## src/rtl/uart_rx.sv

```systemverilog
// Oversampling UART receiver: 2-flop rx synchroniser, mid-bit start validation,
// centre sampling of LSB-first data, stop-bit check with framing-error flag.
//
// state   | meaning
// --------+-----------------------------------------------------------
// S_IDLE  | line idle, waiting for rx_s low
// S_START | counting to mid start bit to reject glitches
// S_DATA  | sampling DBIT data bits at their centres
// S_STOP  | waiting out the stop interval, then deliver byte
module uart_rx #(
  parameter int DBIT          = 8,
  parameter int S_TICK_LIM    = 16,
  parameter int STOP_BITS_LIM = 16
) (
  input  logic       clk,
  input  logic       reset,
  input  logic       rx,
  input  logic       s_tick,
  output logic [7:0] dout,
  output logic       rx_done_tick,
  output logic       frame_err,
  output logic       busy
);

  typedef enum logic [1:0] {
    S_IDLE,
    S_START,
    S_DATA,
    S_STOP
  } state_t;

  localparam logic [4:0] START_MID = 5'(S_TICK_LIM / 2 - 1);
  localparam logic [4:0] BIT_LAST  = 5'(S_TICK_LIM - 1);
  localparam logic [4:0] STOP_LAST = 5'(STOP_BITS_LIM - 1);
  localparam logic [2:0] N_LAST    = 3'(DBIT - 1);
  localparam int         SHIFT     = 8 - DBIT;

  state_t     state;
  logic       rx_meta;
  logic       rx_s;
  logic [4:0] s_cnt;
  logic [2:0] n_cnt;
  logic [7:0] b;

  always_ff @(posedge clk) begin
    if (!reset) begin
      rx_meta <= 1'b1;
      rx_s    <= 1'b1;
    end else begin
      rx_meta <= rx;
      rx_s    <= rx_meta;
    end
  end

  always_ff @(posedge clk) begin
    if (!reset) begin
      state        <= S_IDLE;
      s_cnt        <= '0;
      n_cnt        <= '0;
      b            <= '0;
      dout         <= '0;
      rx_done_tick <= 1'b0;
      frame_err    <= 1'b0;
      busy         <= 1'b0;
    end else begin
      rx_done_tick <= 1'b0;
      case (state)
        S_IDLE: begin
          if (!rx_s) begin
            state <= S_START;
            s_cnt <= '0;
            busy  <= 1'b1;
          end
        end
        S_START: begin
          if (s_tick) begin
            if (s_cnt == START_MID) begin
              s_cnt <= '0;
              if (!rx_s) begin
                state <= S_DATA;
                n_cnt <= '0;
              end else begin
                // false start: drop back without touching outputs
                state <= S_IDLE;
                busy  <= 1'b0;
              end
            end else begin
              s_cnt <= s_cnt + 5'd1;
            end
          end
        end
        S_DATA: begin
          if (s_tick) begin
            if (s_cnt == BIT_LAST) begin
              s_cnt <= '0;
              b     <= {rx_s, b[7:1]};
              if (n_cnt == N_LAST) begin
                state <= S_STOP;
              end else begin
                n_cnt <= n_cnt + 3'd1;
              end
            end else begin
              s_cnt <= s_cnt + 5'd1;
            end
          end
        end
        S_STOP: begin
          if (s_tick) begin
            if (s_cnt == STOP_LAST) begin
              // half-bit start offset puts this sample mid final stop bit
              s_cnt        <= '0;
              dout         <= b >> SHIFT;
              frame_err    <= ~rx_s;
              rx_done_tick <= 1'b1;
              state        <= S_IDLE;
              busy         <= 1'b0;
            end else begin
              s_cnt <= s_cnt + 5'd1;
            end
          end
        end
        default: begin
          state <= S_IDLE;
          s_cnt <= '0;
          busy  <= 1'b0;
        end
      endcase
    end
  end

endmodule

```

## config.mk

```make
export PLATFORM = ihp-sg13g2
export DESIGN_NAME = uart_rx
export DESIGN_NICKNAME = d
export VERILOG_FILES = /design/src/rtl/uart_rx.sv
export SDC_FILE = /design/constraint.sdc
export NUM_CORES = 1
export LEC_CHECK = 0
export BUFFER_PORTS_ARGS = -buffer_cell sg13g2_buf_4
export CAP_MARGIN = 0
export CORE_MARGIN = 25
export CORE_UTILIZATION = 58
export CTS_CLUSTER_DIAMETER = 40
export DETAILED_ROUTE_END_ITERATION = 10
export HOLD_SLACK_MARGIN = 0.12
export PLACE_DENSITY = 0.81
export SKIP_LAST_GASP = 1
export SYNTH_ARGS = -nofsm -noshare
export SYNTH_HDL_FRONTEND = slang
export SYNTH_SLANG_ARGS = --single-unit
export TNS_END_PERCENT = 10
```

## constraint.sdc

```tcl
create_clock -name clk -period 1.3 [get_ports clk]
set_input_delay 0.13 -clock clk [delete_from_list [all_inputs] [get_ports clk]]
set_output_delay 0.13 -clock clk [all_outputs]
set_load 0.1 [all_outputs]
```

==> results.rst, run 1 <==
.. list-table::
   :header-rows: 1

   * - Metric
     - Value
   * - Vias/cell
     - 5.62
   * - Main flop type after synthesis
     - sg13g2_dfrbpq_1
   * - Detailed Routing Iterations Pass 1
     - 4
   * - Fraction of the cycle the final worst path needs
     - 94.9%
   * - Post-route setup slack
     - 0.0660 ns
   * - Synthesized area divided by synthesized cell count
     - 17.4 µm²
   * - Status
     - finished, final reports clean
   * - Die Width
     - 120 µm
   * - Synthesized flop and latch total
     - 31
   * - Clock slew at the register clock pins of the worst setup and hold paths
     - 0.04 ns
   * - Worst IR drop on VDD
     - 0.00985 V
   * - Total half-perimeter wirelength after legalization and detailed placement
     - 3490 µm
   * - Minimum setup slack among reg-to-reg paths
     - 0.07 ns
   * - Synthesized instance count
     - 164
   * - # rows
     - 18
   * - Antenna violation net count after detailed routing
     - 0
   * - Fmax
     - 0.810 GHz
   * - Post-layout min period
     - 1.23 ns
   * - Setup repair after global routing missed its margin
     - yes
   * - Level count of the clock H-tree
     - 3
   * - Area of the mapped netlist
     - 2860 µm²
   * - All-Layer GR Usage
     - 4.80%
   * - Full die area
     - 14400 µm²
   * - Post-layout nets
     - 231
   * - First-pass GRT wire length
     - 7400 µm
   * - Synth top area cells
     - sg13g2_dfrbpq_1 (53%), sg13g2_nand2b_1 (8.6%), sg13g2_a21oi_1 (5.1%)
   * - Share of the synthesized area in the top cell type
     - 53.1%
   * - Vertical extent of the die
     - 120 µm
   * - CP Data Required Time
     - 1.39 ns
   * - N_diodes
     - 0
   * - Final Skew
     - 0.00591 ns
   * - Pins over their fanout limit
     - 0
   * - Most frequent cell after synthesis
     - sg13g2_dfrbpq_1
   * - Total length of routed Metal4 wires
     - 145 µm
   * - Clock root cell
     - sg13g2_buf_4
   * - Metal3 wire len
     - 1930 µm
   * - Worst Path Class, Setup
     - register to register
   * - Normalized max-slew margin
     - 92.2%
   * - Global placer's final weighted congestion
     - 0.494
   * - Total congestion overflow
     - 0
   * - Highest layer used for signal routing
     - Metal4
   * - Std-Cell Core Area
     - 4740 µm²
   * - Power, Total
     - 1.83 mW
   * - Number of DRC markers in iteration 0
     - 116
   * - Smallest hold slack
     - 0.196 ns
   * - Initial cell density of the core
     - 60.3%
   * - Buffer levels on the longest clock path
     - 2
   * - Tap Count
     - 0
   * - Port bufs
     - 14
   * - I/O pin total
     - 15
   * - Via count of the first global-routing pass
     - 1265
   * - Pre-CTS setup slack
     - 0.0876 ns
   * - Count of vias placed by the detailed router
     - 1270
   * - Filler cell count
     - 215
   * - Number of setup violations in the final report
     - 0
   * - CTS tree
     - done
   * - Clock sink count
     - 31
   * - Average wire length per cell after detail routing
     - 19.9 µm
   * - Arrival time of the worst setup path
     - 1.33 ns
   * - Max FO, Critical Path
     - 8
   * - Cell type with the largest total area after synthesis
     - sg13g2_dfrbpq_1
   * - Number of antenna violations at the first check in global routing
     - 0
   * - Portion of the post-synthesis area used by sequential elements
     - 53.1%
   * - Type of the worst min-delay path
     - input pin to register
   * - P per Cell Area
     - 529 nW/µm²
   * - Number of CTS-inserted buffers
     - 9
   * - Clock insertion delay at the later pin of the skew report
     - 0.22 ns
   * - Commonest cells in the synthesized netlist
     - sg13g2_dfrbpq_1 (31), sg13g2_nand2b_1 (27), sg13g2_a21oi_1 (16)
   * - Area growth from synthesis to layout
     - 21.0%
   * - Synth Warn #
     - 1
   * - DR DRC count
     - 0
   * - Share of cells above drive strength 1
     - 19.9%
   * - Type of element capturing the critical path
     - register
   * - Final Slew Violations
     - 0
   * - Kind of start point of the critical path
     - register
   * - Hold Vio Cnt, Final
     - 0
   * - Static Leak
     - 98.1 nW
   * - Routed wire length
     - 4500 µm
   * - Max-cap violations
     - 0
   * - Largest net degree at the start of global routing
     - 9
   * - Actual transition at the worst max-transition pin
     - 0.196 ns
   * - Metal2 WL
     - 2420 µm
   * - Count of unique library cells instantiated by Yosys
     - 29
[metal layers]
layer   vias up  GRT usage (%)
Metal1      676              -
Metal4        0              0
Metal5        -              0
Metal2      555           12.0
Metal3       39           7.70
[placed cells by master (no fill, tap or decap), types with 2 or more instances in the layout]
master | netlist | final
sg13g2_a21oi_1 | 16 | 15
sg13g2_a21oi_2 | 9 | 10
sg13g2_a221oi_1 | 4 | 4
sg13g2_and2_1 | 2 | 2
sg13g2_buf_1 | 3 | 13
sg13g2_buf_4 | 2 | 23
sg13g2_dfrbpq_1 | 31 | 31
sg13g2_dlygate4sd3_1 | 0 | 3
sg13g2_inv_1 | 4 | 5
sg13g2_mux2_1 | 2 | 2
sg13g2_nand2_1 | 13 | 13
sg13g2_nand2_2 | 8 | 8
sg13g2_nand2b_1 | 27 | 27
sg13g2_nand2b_2 | 2 | 2
sg13g2_nand3_1 | 3 | 3
sg13g2_nand4_1 | 3 | 3
sg13g2_nor2_1 | 9 | 9
sg13g2_nor2b_1 | 2 | 2
sg13g2_nor3_2 | 2 | 2
sg13g2_o21ai_1 | 9 | 9
sg13g2_or2_1 | 3 | 3
sg13g2_tiehi | 1 | 31
[per-stage QoR]
stage | utilization, % | area [µm²] | setup TNS (ns) | std cells
floorplan | - | 3080 | 0 | 194
finish | 73.0 | 3460 | 0 | 226
global placement | 69.0 | 3270 | 0 | 213
CTS | 72.9 | 3450 | 0 | 226
global route | 73.0 | 3460 | -0.0489 | 226
detailed placement | 69.0 | 3270 | 0 | 213
[final cells by class]
type | instances | area [µm²] | area share [%]
clock buffers | 9 | 131 | 3.78
flip-flops and latches | 31 | 1520 | 43.9
tie cells | 31 | 225 | 6.51
multi-input cells | 120 | 1210 | 35.0
repair buffers | 30 | 347 | 10.0
clock inverters | 1 | 5.44 | 0.157
inverters | 4 | 21.8 | 0.630
[kinds of logic (layout without fill, tap and decap cells)]
kind of cell / after synthesis / in the layout / synth area share, %
AND/OR/NAND/NOR: 78 / 78 / 25.5
AO/OA/AOI/OAI: 40 / 40 / 15.4
multiplexers: 2 / 2 / 1.27
buffers and inverters: 12 / 44 / 4.51
other: 1 / 31 / 0.254
flip-flops: 31 / 31 / 53.1
[worst paths after layout]
kind                    to  depth (start not counted)      from
hold / removal    s_cnt[0]                          4    s_tick
setup reg to reg   dout[3]                          6  s_cnt[1]
setup / recovery   dout[3]                          6  s_cnt[1]
hold reg to reg       rx_s                          1   rx_meta
[where the power goes]
| group | internal (mW) | switching, mW |
|---|---|---|
| Sequential | 1.29 | 0.00513 |
| Combinational | 0.0213 | 0.0388 |
| Clock | 0.255 | 0.219 |
[state kept, by name, indices dropped and copies added, names as in the netlist, 2 cells and up]
| signal | flops |
|---|---|
| n_cnt | 3 |
| dout | 8 |
| state | 2 |
| s_cnt | 5 |
| b | 8 |
[worst max-delay path, cell delays in order, from the launching register on]
cell	delay, ns
sg13g2_dfrbpq_1	0.23
sg13g2_and4_1	0.21
sg13g2_nand2b_2	0.13
sg13g2_nor3_2	0.14
sg13g2_buf_1	0.20
sg13g2_nand2b_1	0.13
sg13g2_a21oi_2	0.07
[what timing repair did]
action,in CTS,in global routing
setup buffers,0,0
resized for setup,0,1
setup endpoints to repair,0,4
hold buffers,3,0
hold endpoints to repair,5,0
Power figures use the tool's default switching activity.
==> inputs of run 2 (changes only) <==
--- a/config.mk
+++ b/config.mk
@@ -9,4 +9,6 @@
 export CAP_MARGIN = 0
+export CELL_PAD_IN_SITES_DETAIL_PLACEMENT = 0
+export CELL_PAD_IN_SITES_GLOBAL_PLACEMENT = 1
 export CORE_MARGIN = 25
-export CORE_UTILIZATION = 58
+export CORE_UTILIZATION = 43
 export CTS_CLUSTER_DIAMETER = 40
@@ -14,3 +16,3 @@
 export HOLD_SLACK_MARGIN = 0.12
-export PLACE_DENSITY = 0.81
+export PLACE_DENSITY_LB_ADDON = 0.1
 export SKIP_LAST_GASP = 1
==> constraint.sdc (replaced) <==
create_clock -name clk -period 1.1 [get_ports clk]
set_input_delay 0.22 -clock clk [delete_from_list [all_inputs] [get_ports clk]]
set_output_delay 0.22 -clock clk [all_outputs]
set_load 0.1 [all_outputs]
==> run 2 against run 1 <==
Compared with the run above:
- critical path depth is 1 higher
- highest routed layer unchanged
- sequential cell count stayed put
- sequential power is 18% higher
- clock-buffer cell count stayed put
- utilization is 17 points lower
- global-route usage is 0.76 points lower
- non-clock buffer count is 12 higher
- routed wire length is 3.2% higher
- clock power is 21% higher
- worst hold slack worse by 0.040 ns
- power is 19% higher
==> results.rst, run 2 (synthesis results as in run 1) <==
.. list-table::
   :header-rows: 1

   * - Metric
     - Value
   * - Number of DRC markers in iteration 0
     - 69 (was 116)
   * - # rows
     - 21 (was 18)
   * - Hold Vio Cnt, Final
     - 0 (unchanged)
   * - Static Leak
     - 193 nW (was 98.1 nW)
   * - Number of buffers inserted for hold repair after clock tree synthesis
     - 0 (was 3)
   * - Routed wire length
     - 4650 µm (was 4500 µm)
   * - Type of the worst min-delay path
     - input pin to register (unchanged)
   * - Biggest registers after layout
     - b (8), dout (8), s_cnt (5) (unchanged)
   * - I/O pin total
     - 15 (unchanged)
   * - Final design area excluding fillers
     - 3560 µm² (was 3460 µm²)
   * - Average wire length per cell after detail routing
     - 19.5 µm (was 19.9 µm)
   * - P per Cell Area
     - 612 nW/µm² (was 529 nW/µm²)
   * - Highest-count cells in the layout ignoring fill and taps
     - sg13g2_tiehi (31), sg13g2_dfrbpq_1 (29), sg13g2_nand2b_1 (27) (was sg13g2_dfrbpq_1 (31), sg13g2_tiehi (31), sg13g2_nand2b_1 (27))
   * - Post-layout min period
     - 1.04 ns (was 1.23 ns)
   * - First-pass GRT wire length
     - 7610 µm (was 7400 µm)
   * - Largest net degree at the start of global routing
     - 9 (unchanged)
   * - Global placer's final weighted congestion
     - 0.459 (was 0.494)
   * - Status
     - finished, final reports clean (unchanged)
   * - Clock sink count
     - 31 (unchanged)
   * - Clock root cell
     - sg13g2_buf_4 (unchanged)
   * - Number of antenna violations at the first check in global routing
     - 0 (unchanged)
   * - Vias/cell
     - 5.44 (was 5.62)
   * - All-Layer GR Usage
     - 4.04% (was 4.80%)
   * - Setup repair after global routing missed its margin
     - yes (unchanged)
   * - Level count of the clock H-tree
     - 3 (unchanged)
   * - Buffer levels on the longest clock path
     - 2 (unchanged)
   * - Std-Cell Core Area
     - 6400 µm² (was 4740 µm²)
   * - Detailed Routing Iterations Pass 1
     - 4 (unchanged)
   * - Power, Total
     - 2.18 mW (was 1.83 mW)
   * - Clock insertion delay at the later pin of the skew report
     - 0.22 ns (about the same)
   * - Area after DPL
     - 3410 µm² (was 3270 µm²)
   * - Via count of the first global-routing pass
     - 1272 (was 1265)
   * - Worst IR drop on VDD
     - 0.00345 V (was 0.00985 V)
   * - Vertical extent of the die
     - 132 µm (was 120 µm)
   * - Pins over their fanout limit
     - 0 (unchanged)
   * - Number of setup violations in the final report
     - 0 (unchanged)
   * - Metal4 Resource Use GR
     - 0% (unchanged)
   * - Initial cell density of the core
     - 44.6% (was 60.3%)
   * - Count of vias placed by the detailed router
     - 1294 (was 1270)
   * - CP Data Required Time
     - 1.20 ns (was 1.39 ns)
   * - Normalized max-slew margin
     - 92.1% (was 92.2%)
   * - Post-layout nets
     - 243 (was 231)
   * - DR DRC count
     - 0 (unchanged)
   * - Max-cap violations
     - 0 (unchanged)
   * - Die Width
     - 132 µm (was 120 µm)
   * - CTS tree
     - done (unchanged)
   * - Metal2 usage
     - 11.1% (was 12.0%)
   * - Full die area
     - 17300 µm² (was 14400 µm²)
   * - Area growth from synthesis to layout
     - 24.5% (was 21.0%)
   * - Busiest layer in global routing
     - Metal2 (unchanged)
   * - Filler cell count
     - 368 (was 215)
   * - Total length of routed Metal4 wires
     - 141 µm (was 145 µm)
   * - Kind of start point of the critical path
     - register (unchanged)
   * - Commonest non-fill, non-tap cell in the layout
     - sg13g2_tiehi
   * - Final Slew Violations
     - 0 (unchanged)
   * - Fraction of the cycle the final worst path needs
     - 94.9% (about the same)
   * - Metal2 WL
     - 2680 µm (was 2420 µm)
   * - Total congestion overflow
     - 0 (unchanged)
   * - Antenna violation net count after detailed routing
     - 0 (unchanged)
   * - N_diodes
     - 0 (unchanged)
   * - Share of cells above drive strength 1
     - 22.7% (was 19.9%)
   * - Metal3 usage
     - 5.70% (was 7.70%)
   * - Type of element capturing the critical path
     - register (unchanged)
   * - Clock slew at the register clock pins of the worst setup and hold paths
     - 0.04 ns (about the same)
   * - Actual transition at the worst max-transition pin
     - 0.198 ns (was 0.196 ns)
   * - Worst Path Class, Setup
     - register to register (unchanged)
   * - Metal3 wire len
     - 1820 µm (was 1930 µm)
   * - Fmax
     - 0.958 GHz (was 0.810 GHz)
   * - Number of CTS-inserted buffers
     - 9 (unchanged)
   * - Arrival time of the worst setup path
     - 1.15 ns (was 1.33 ns)
   * - Port bufs
     - 14 (unchanged)
   * - Tap Count
     - 0 (unchanged)
   * - Total half-perimeter wirelength after legalization and detailed placement
     - 3550 µm (was 3490 µm)
   * - Max FO, Critical Path
     - 8 (unchanged)
   * - Final Skew
     - 0.00337 ns (was 0.00591 ns)
==> run 2: changes by cell type in the layout (fill, tap and decap cells not counted) <==
cell / change
sg13g2_buf_1: +8
sg13g2_buf_2: +4
sg13g2_buf_4: +2
sg13g2_buf_8: +1
sg13g2_dfrbpq_1: -2
sg13g2_dfrbpq_2: +2
sg13g2_dlygate4sd3_1: -3
==> run 2: repair_timing <==
action | CTS | global route
resized for setup | 1 | 2
pin swaps | 0 | 2
setup endpoints to repair | 2 | 7
setup buffers | 0 | 1
==> run 2: path summary, 6_finish.rpt <==
kind                                from       end  slack (ns)  cells past startpoint
worst max-delay path            state[1]  n_cnt[2]        0.06                      7
worst min-delay path                  rx   rx_meta        0.16                      2
worst max register to register  state[1]  n_cnt[2]        0.06                      7
worst min register to register   rx_meta      rx_s        0.27                      1
==> run 2: cell type report <==
cell class | count | area, µm² | share of cell area, %
Clock inverter | 1 | 5.44 | 0.153
Clock buffer | 9 | 131 | 3.67
Sequential cell | 31 | 1520 | 42.8
Timing Repair Buffer | 42 | 445 | 12.5
Multi-Input combinational cell | 120 | 1210 | 34.0
Tie cell | 31 | 225 | 6.32
Inverter | 4 | 21.8 | 0.612
==> run 2: power by group <==
group / switching, mW / internal [mW] / total (mW)
combinational: 0.0479 / 0.0261 / 0.0740
clock: 0.271 / 0.301 / 0.572
sequential: 0.00523 / 1.53 / 1.53
==> run 2: per-stage QoR <==
stage	setup WS (ns)	setup TNS (ns)	instances	util (%)	hold slack [ns]
final	0.0557	0	238	55.6	0.156
after global routing	-0.0129	-0.0521	238	55.6	0.133
after CTS	0.0377	0	237	55.4	0.144
after detailed placement	-0.0635	-0.649	227	53.2	0.257
after global placement	-0.0415	-0.324	227	53.2	0.255
after floorplan	0.0220	0	194	-	0.253
==> run 2: per-layer routing <==
metal	vias up	part of all wire [%]
Metal1	702	-
Metal4	0	3.0
Metal3	30	39
Metal5	-	0
Metal2	562	58
==> run 2: worst max-delay path, cell delays in order, from the launching register on <==
cell	delay, ns
sg13g2_dfrbpq_2	0.22
sg13g2_buf_1	0.09
sg13g2_nor2b_1	0.12
sg13g2_nand3_1	0.13
sg13g2_buf_1	0.10
sg13g2_a221oi_1	0.12
sg13g2_nand2b_1	0.10
sg13g2_a21oi_1	0.06
==> inputs of run 3 (changes only) <==
- ABC_AREA: default -> 1
- CORE_UTILIZATION: 43 -> 41
==> run 3 against run 2 <==
Compared with the run above:
- non-clock buffer count is 4 lower
- critical path depth is 2 higher
- synthesized area is 3.9% lower
- synthesized cell count is 8.5% higher
- largest power group unchanged
- worst setup slack worse by 0.048 ns
- critical path type unchanged
- sequential power is 7% higher
- sequential cell count stayed put
- clock power is 2% lower
- cell count is 4.6% higher
==> results.rst, run 3 <==
.. list-table::
   :header-rows: 1

   * - Metric
     - Value
   * - Final Slew Violations
     - 0 (unchanged)
   * - Std-Cell Core Area
     - 6440 µm² (was 6400 µm²)
   * - Max FO, Critical Path
     - 6 (was 8)
   * - Number of DRC markers in iteration 0
     - 69 (unchanged)
   * - Clock slew at the register clock pins of the worst setup and hold paths
     - 0.04 ns (about the same)
   * - Worst Path Class, Setup
     - register to register (unchanged)
   * - Total congestion overflow
     - 0 (unchanged)
   * - Arrival time of the worst setup path
     - 1.20 ns (was 1.15 ns)
   * - Smallest hold slack
     - 0.160 ns (was 0.156 ns)
   * - Part of the power in combinational logic
     - 18.6% (was 3.4%)
   * - Number of CTS-inserted buffers
     - 9 (unchanged)
   * - Type of element capturing the critical path
     - register (unchanged)
   * - Via count of the first global-routing pass
     - 1253 (was 1272)
   * - Static Leak
     - 199 nW (was 193 nW)
   * - CP Data Required Time
     - 1.21 ns (was 1.20 ns)
   * - Net Sw Power
     - 0.598 mW (was 0.324 mW)
   * - Vertical extent of the die
     - 132 µm (about the same)
   * - Minimum setup slack among reg-to-reg paths
     - 0.008 ns (was 0.06 ns)
   * - Metal2 usage
     - 8.68% (was 11.1%)
   * - Synthesized instance count
     - 178 (was 164)
   * - Fraction of power consumed by the clock network
     - 20.8% (was 26.3%)
   * - Number of setup violations in the final report
     - 0 (unchanged)
   * - Kind of start point of the critical path
     - register (unchanged)
   * - Highest-count cells in the layout ignoring fill and taps
     - sg13g2_inv_1 (31), sg13g2_tiehi (31), sg13g2_dfrbpq_1 (28) (was sg13g2_tiehi (31), sg13g2_dfrbpq_1 (29), sg13g2_nand2b_1 (27))
   * - Number of antenna violations at the first check in global routing
     - 0 (unchanged)
   * - Synthesized flop and latch total
     - 31 (unchanged)
   * - Clock sink count
     - 31 (unchanged)
   * - Actual transition at the worst max-transition pin
     - 0.155 ns (was 0.198 ns)
   * - N_diodes
     - 0 (unchanged)
   * - Total half-perimeter wirelength after legalization and detailed placement
     - 3280 µm (was 3550 µm)
   * - Level count of the clock H-tree
     - 3 (unchanged)
   * - Post-layout nets
     - 254 (was 243)
   * - Post-placement cell count
     - 231 (was 227)
   * - Filler cell count
     - 381 (was 368)
   * - First-pass GRT wire length
     - 6990 µm (was 7610 µm)
   * - Area growth from synthesis to layout
     - 26.0% (was 24.5%)
   * - Synth top area cells
     - sg13g2_dfrbpq_1 (55%), sg13g2_a21oi_1 (9.6%), sg13g2_nand2_1 (6.3%) (was sg13g2_dfrbpq_1 (53%), sg13g2_nand2b_1 (8.6%), sg13g2_a21oi_1 (5.1%))
   * - Biggest registers after layout
     - b (8), dout (8), s_cnt (5) (unchanged)
   * - Tap Count
     - 0 (unchanged)
   * - Area of the mapped netlist
     - 2750 µm² (was 2860 µm²)
   * - P per Cell Area
     - 778 nW/µm² (was 612 nW/µm²)
   * - Switch share
     - 22.2% (was 14.9%)
   * - Antenna violation net count after detailed routing
     - 0 (unchanged)
   * - Cell type with the largest total area after synthesis
     - sg13g2_dfrbpq_1 (unchanged)
   * - Setup repair after global routing missed its margin
     - yes (unchanged)
   * - All-Layer GR Usage
     - 3.59% (was 4.04%)
   * - Global placer's final weighted congestion
     - 0.479 (was 0.459)
   * - Max-cap violations
     - 0 (unchanged)
   * - Routed wire length
     - 4390 µm (was 4650 µm)
   * - Number of buffers inserted for hold repair after clock tree synthesis
     - 0 (unchanged)
   * - Final Skew
     - 0.00315 ns (was 0.00337 ns)
   * - Fmax
     - 0.916 GHz (was 0.958 GHz)
   * - Most frequent cell after synthesis
     - sg13g2_dfrbpq_1 (unchanged)
   * - Status
     - finished, final reports clean (unchanged)
   * - Metal3 usage
     - 5.96% (was 5.70%)
   * - Count of vias placed by the detailed router
     - 1263 (was 1294)
   * - Pins over their fanout limit
     - 0 (unchanged)
   * - Largest net degree at the start of global routing
     - 9 (unchanged)
   * - Share of the synthesized area in the top cell type
     - 55.3% (was 53.1%)
   * - # rows
     - 21 (unchanged)
   * - Detailed Routing Iterations Pass 1
     - 3 (was 4)
   * - Main flop type after synthesis
     - sg13g2_dfrbpq_1 (unchanged)
   * - Synthesized area divided by synthesized cell count
     - 15.4 µm² (was 17.4 µm²)
   * - CTS tree
     - done (unchanged)
   * - Worst IR drop on VDD
     - 0.00429 V (was 0.00345 V)
   * - Busiest layer in global routing
     - Metal2 (unchanged)
   * - Vias/cell
     - 5.07 (was 5.44)
   * - Portion of the post-synthesis area used by sequential elements
     - 55.3% (was 53.1%)
   * - Hold Vio Cnt, Final
     - 0 (unchanged)
   * - Die Width
     - 132 µm (about the same)
   * - Full die area
     - 17400 µm² (was 17300 µm²)
   * - Count of unique library cells instantiated by Yosys
     - 21 (was 29)
   * - Fraction of power consumed by sequential logic
     - 60.6% (was 70.3%)
   * - I/O pin total
     - 15 (unchanged)
   * - DR DRC count
     - 0 (unchanged)
   * - Final Non-Filler Cells
     - 249 (was 238)
   * - Post-layout min period
     - 1.09 ns (was 1.04 ns)
   * - Normalized max-slew margin
     - 93.8% (was 92.1%)
   * - Commonest cells in the synthesized netlist
     - sg13g2_dfrbpq_1 (31), sg13g2_inv_1 (30), sg13g2_a21oi_1 (29) (was sg13g2_dfrbpq_1 (31), sg13g2_nand2b_1 (27), sg13g2_a21oi_1 (16))
   * - Clock root cell
     - sg13g2_buf_4 (unchanged)
   * - Share of cells above drive strength 1
     - 19.3% (was 22.7%)
   * - Port bufs
     - 14 (unchanged)
   * - Synth Warn #
     - 1 (unchanged)
   * - Cell Int Power
     - 2.09 mW (was 1.85 mW)
   * - Clock insertion delay at the later pin of the skew report
     - 0.22 ns (about the same)
   * - Fraction of the cycle the final worst path needs
     - 99.3% (was 94.9%)
   * - Buffer levels on the longest clock path
     - 2 (unchanged)
   * - Type of the worst min-delay path
     - input pin to register (unchanged)
   * - Initial cell density of the core
     - 42.7% (was 44.6%)
   * - Metal4 Resource Use GR
     - 0% (unchanged)
   * - Average wire length per cell after detail routing
     - 17.6 µm (was 19.5 µm)
==> run 3: final timing paths <==
kind              endpoint     start  cells after the start
setup / recovery  n_cnt[2]  s_cnt[0]                      9
hold / removal     rx_meta        rx                      2
setup reg to reg  n_cnt[2]  s_cnt[0]                      9
hold reg to reg       rx_s   rx_meta                      1
==> run 3: per-stage QoR <==
stage               worst slack, ns  util [%]   TNS, ns  power [mW]  cell area (µm²)
floorplan                     0.113         -         0        1.96             2960
global placement             0.0325      49.6         0        2.06             3190
detailed placement          0.00377      49.6         0        2.06             3190
CTS                        -0.00710      51.7  -0.00710        2.63             3330
global route                -0.0729      53.7    -0.767        2.82             3460
finish                      0.00774      53.7         0        2.69             3460
==> run 3: cell families after synthesis <==
group / share of synthesized area [%]
AOI/OAI and AO/OA: 16.8
buffers and inverters: 10.2
DFF: 55.3
other: 0.264
and+or+nand+nor: 17.4
==> run 3: critical path, stage by stage (launching register included) <==
cell and delay, ns:
sg13g2_dfrbpq_2 0.20, sg13g2_nand3_1 0.11, sg13g2_nor3_2 0.17, sg13g2_buf_1 0.11, sg13g2_nor2b_2 0.04, sg13g2_nor3_2 0.11
sg13g2_buf_8 0.11, sg13g2_nand2_1 0.05, sg13g2_nand2_1 0.04, sg13g2_nor2_1 0.04
==> run 3: cell type report <==
cell class,instances,area (µm²),area share [%]
clock inverter,1,5.44,0.157
tie,31,225,6.50
multi-input combinational,108,976,28.2
timing repair buffer,38,428,12.4
sequential,31,1520,44.0
inverter,31,171,4.93
clock buffer,9,131,3.78
==> run 3: power by group through the flow <==
stage	Combinational, mW	Sequential [mW]	Clock (mW)
after floorplan	0.306	1.65	0
after global placement	0.417	1.64	0
after detailed placement	0.417	1.64	0
after CTS	0.420	1.63	0.582
after global routing	0.568	1.63	0.622
final	0.501	1.63	0.559
==> run 3: metal layers <==
metal   vias to the layer above  routed length, µm  share of wire [%]
Metal3                        6               1900                 43
Metal4                        0                 38               0.87
Metal2                      546               2460                 56
Metal1                      711                  -                  -
Metal5                        -                  0                  0
==> run 3: timing repair <==
| action | 4_1_cts | 5_1_grt |
|---|---|---|
| setup endpoints to repair | 3 | 20 |
| pin swaps | 1 | 10 |
| setup buffers | 0 | 8 |
| gates resized for setup | 0 | 14 |
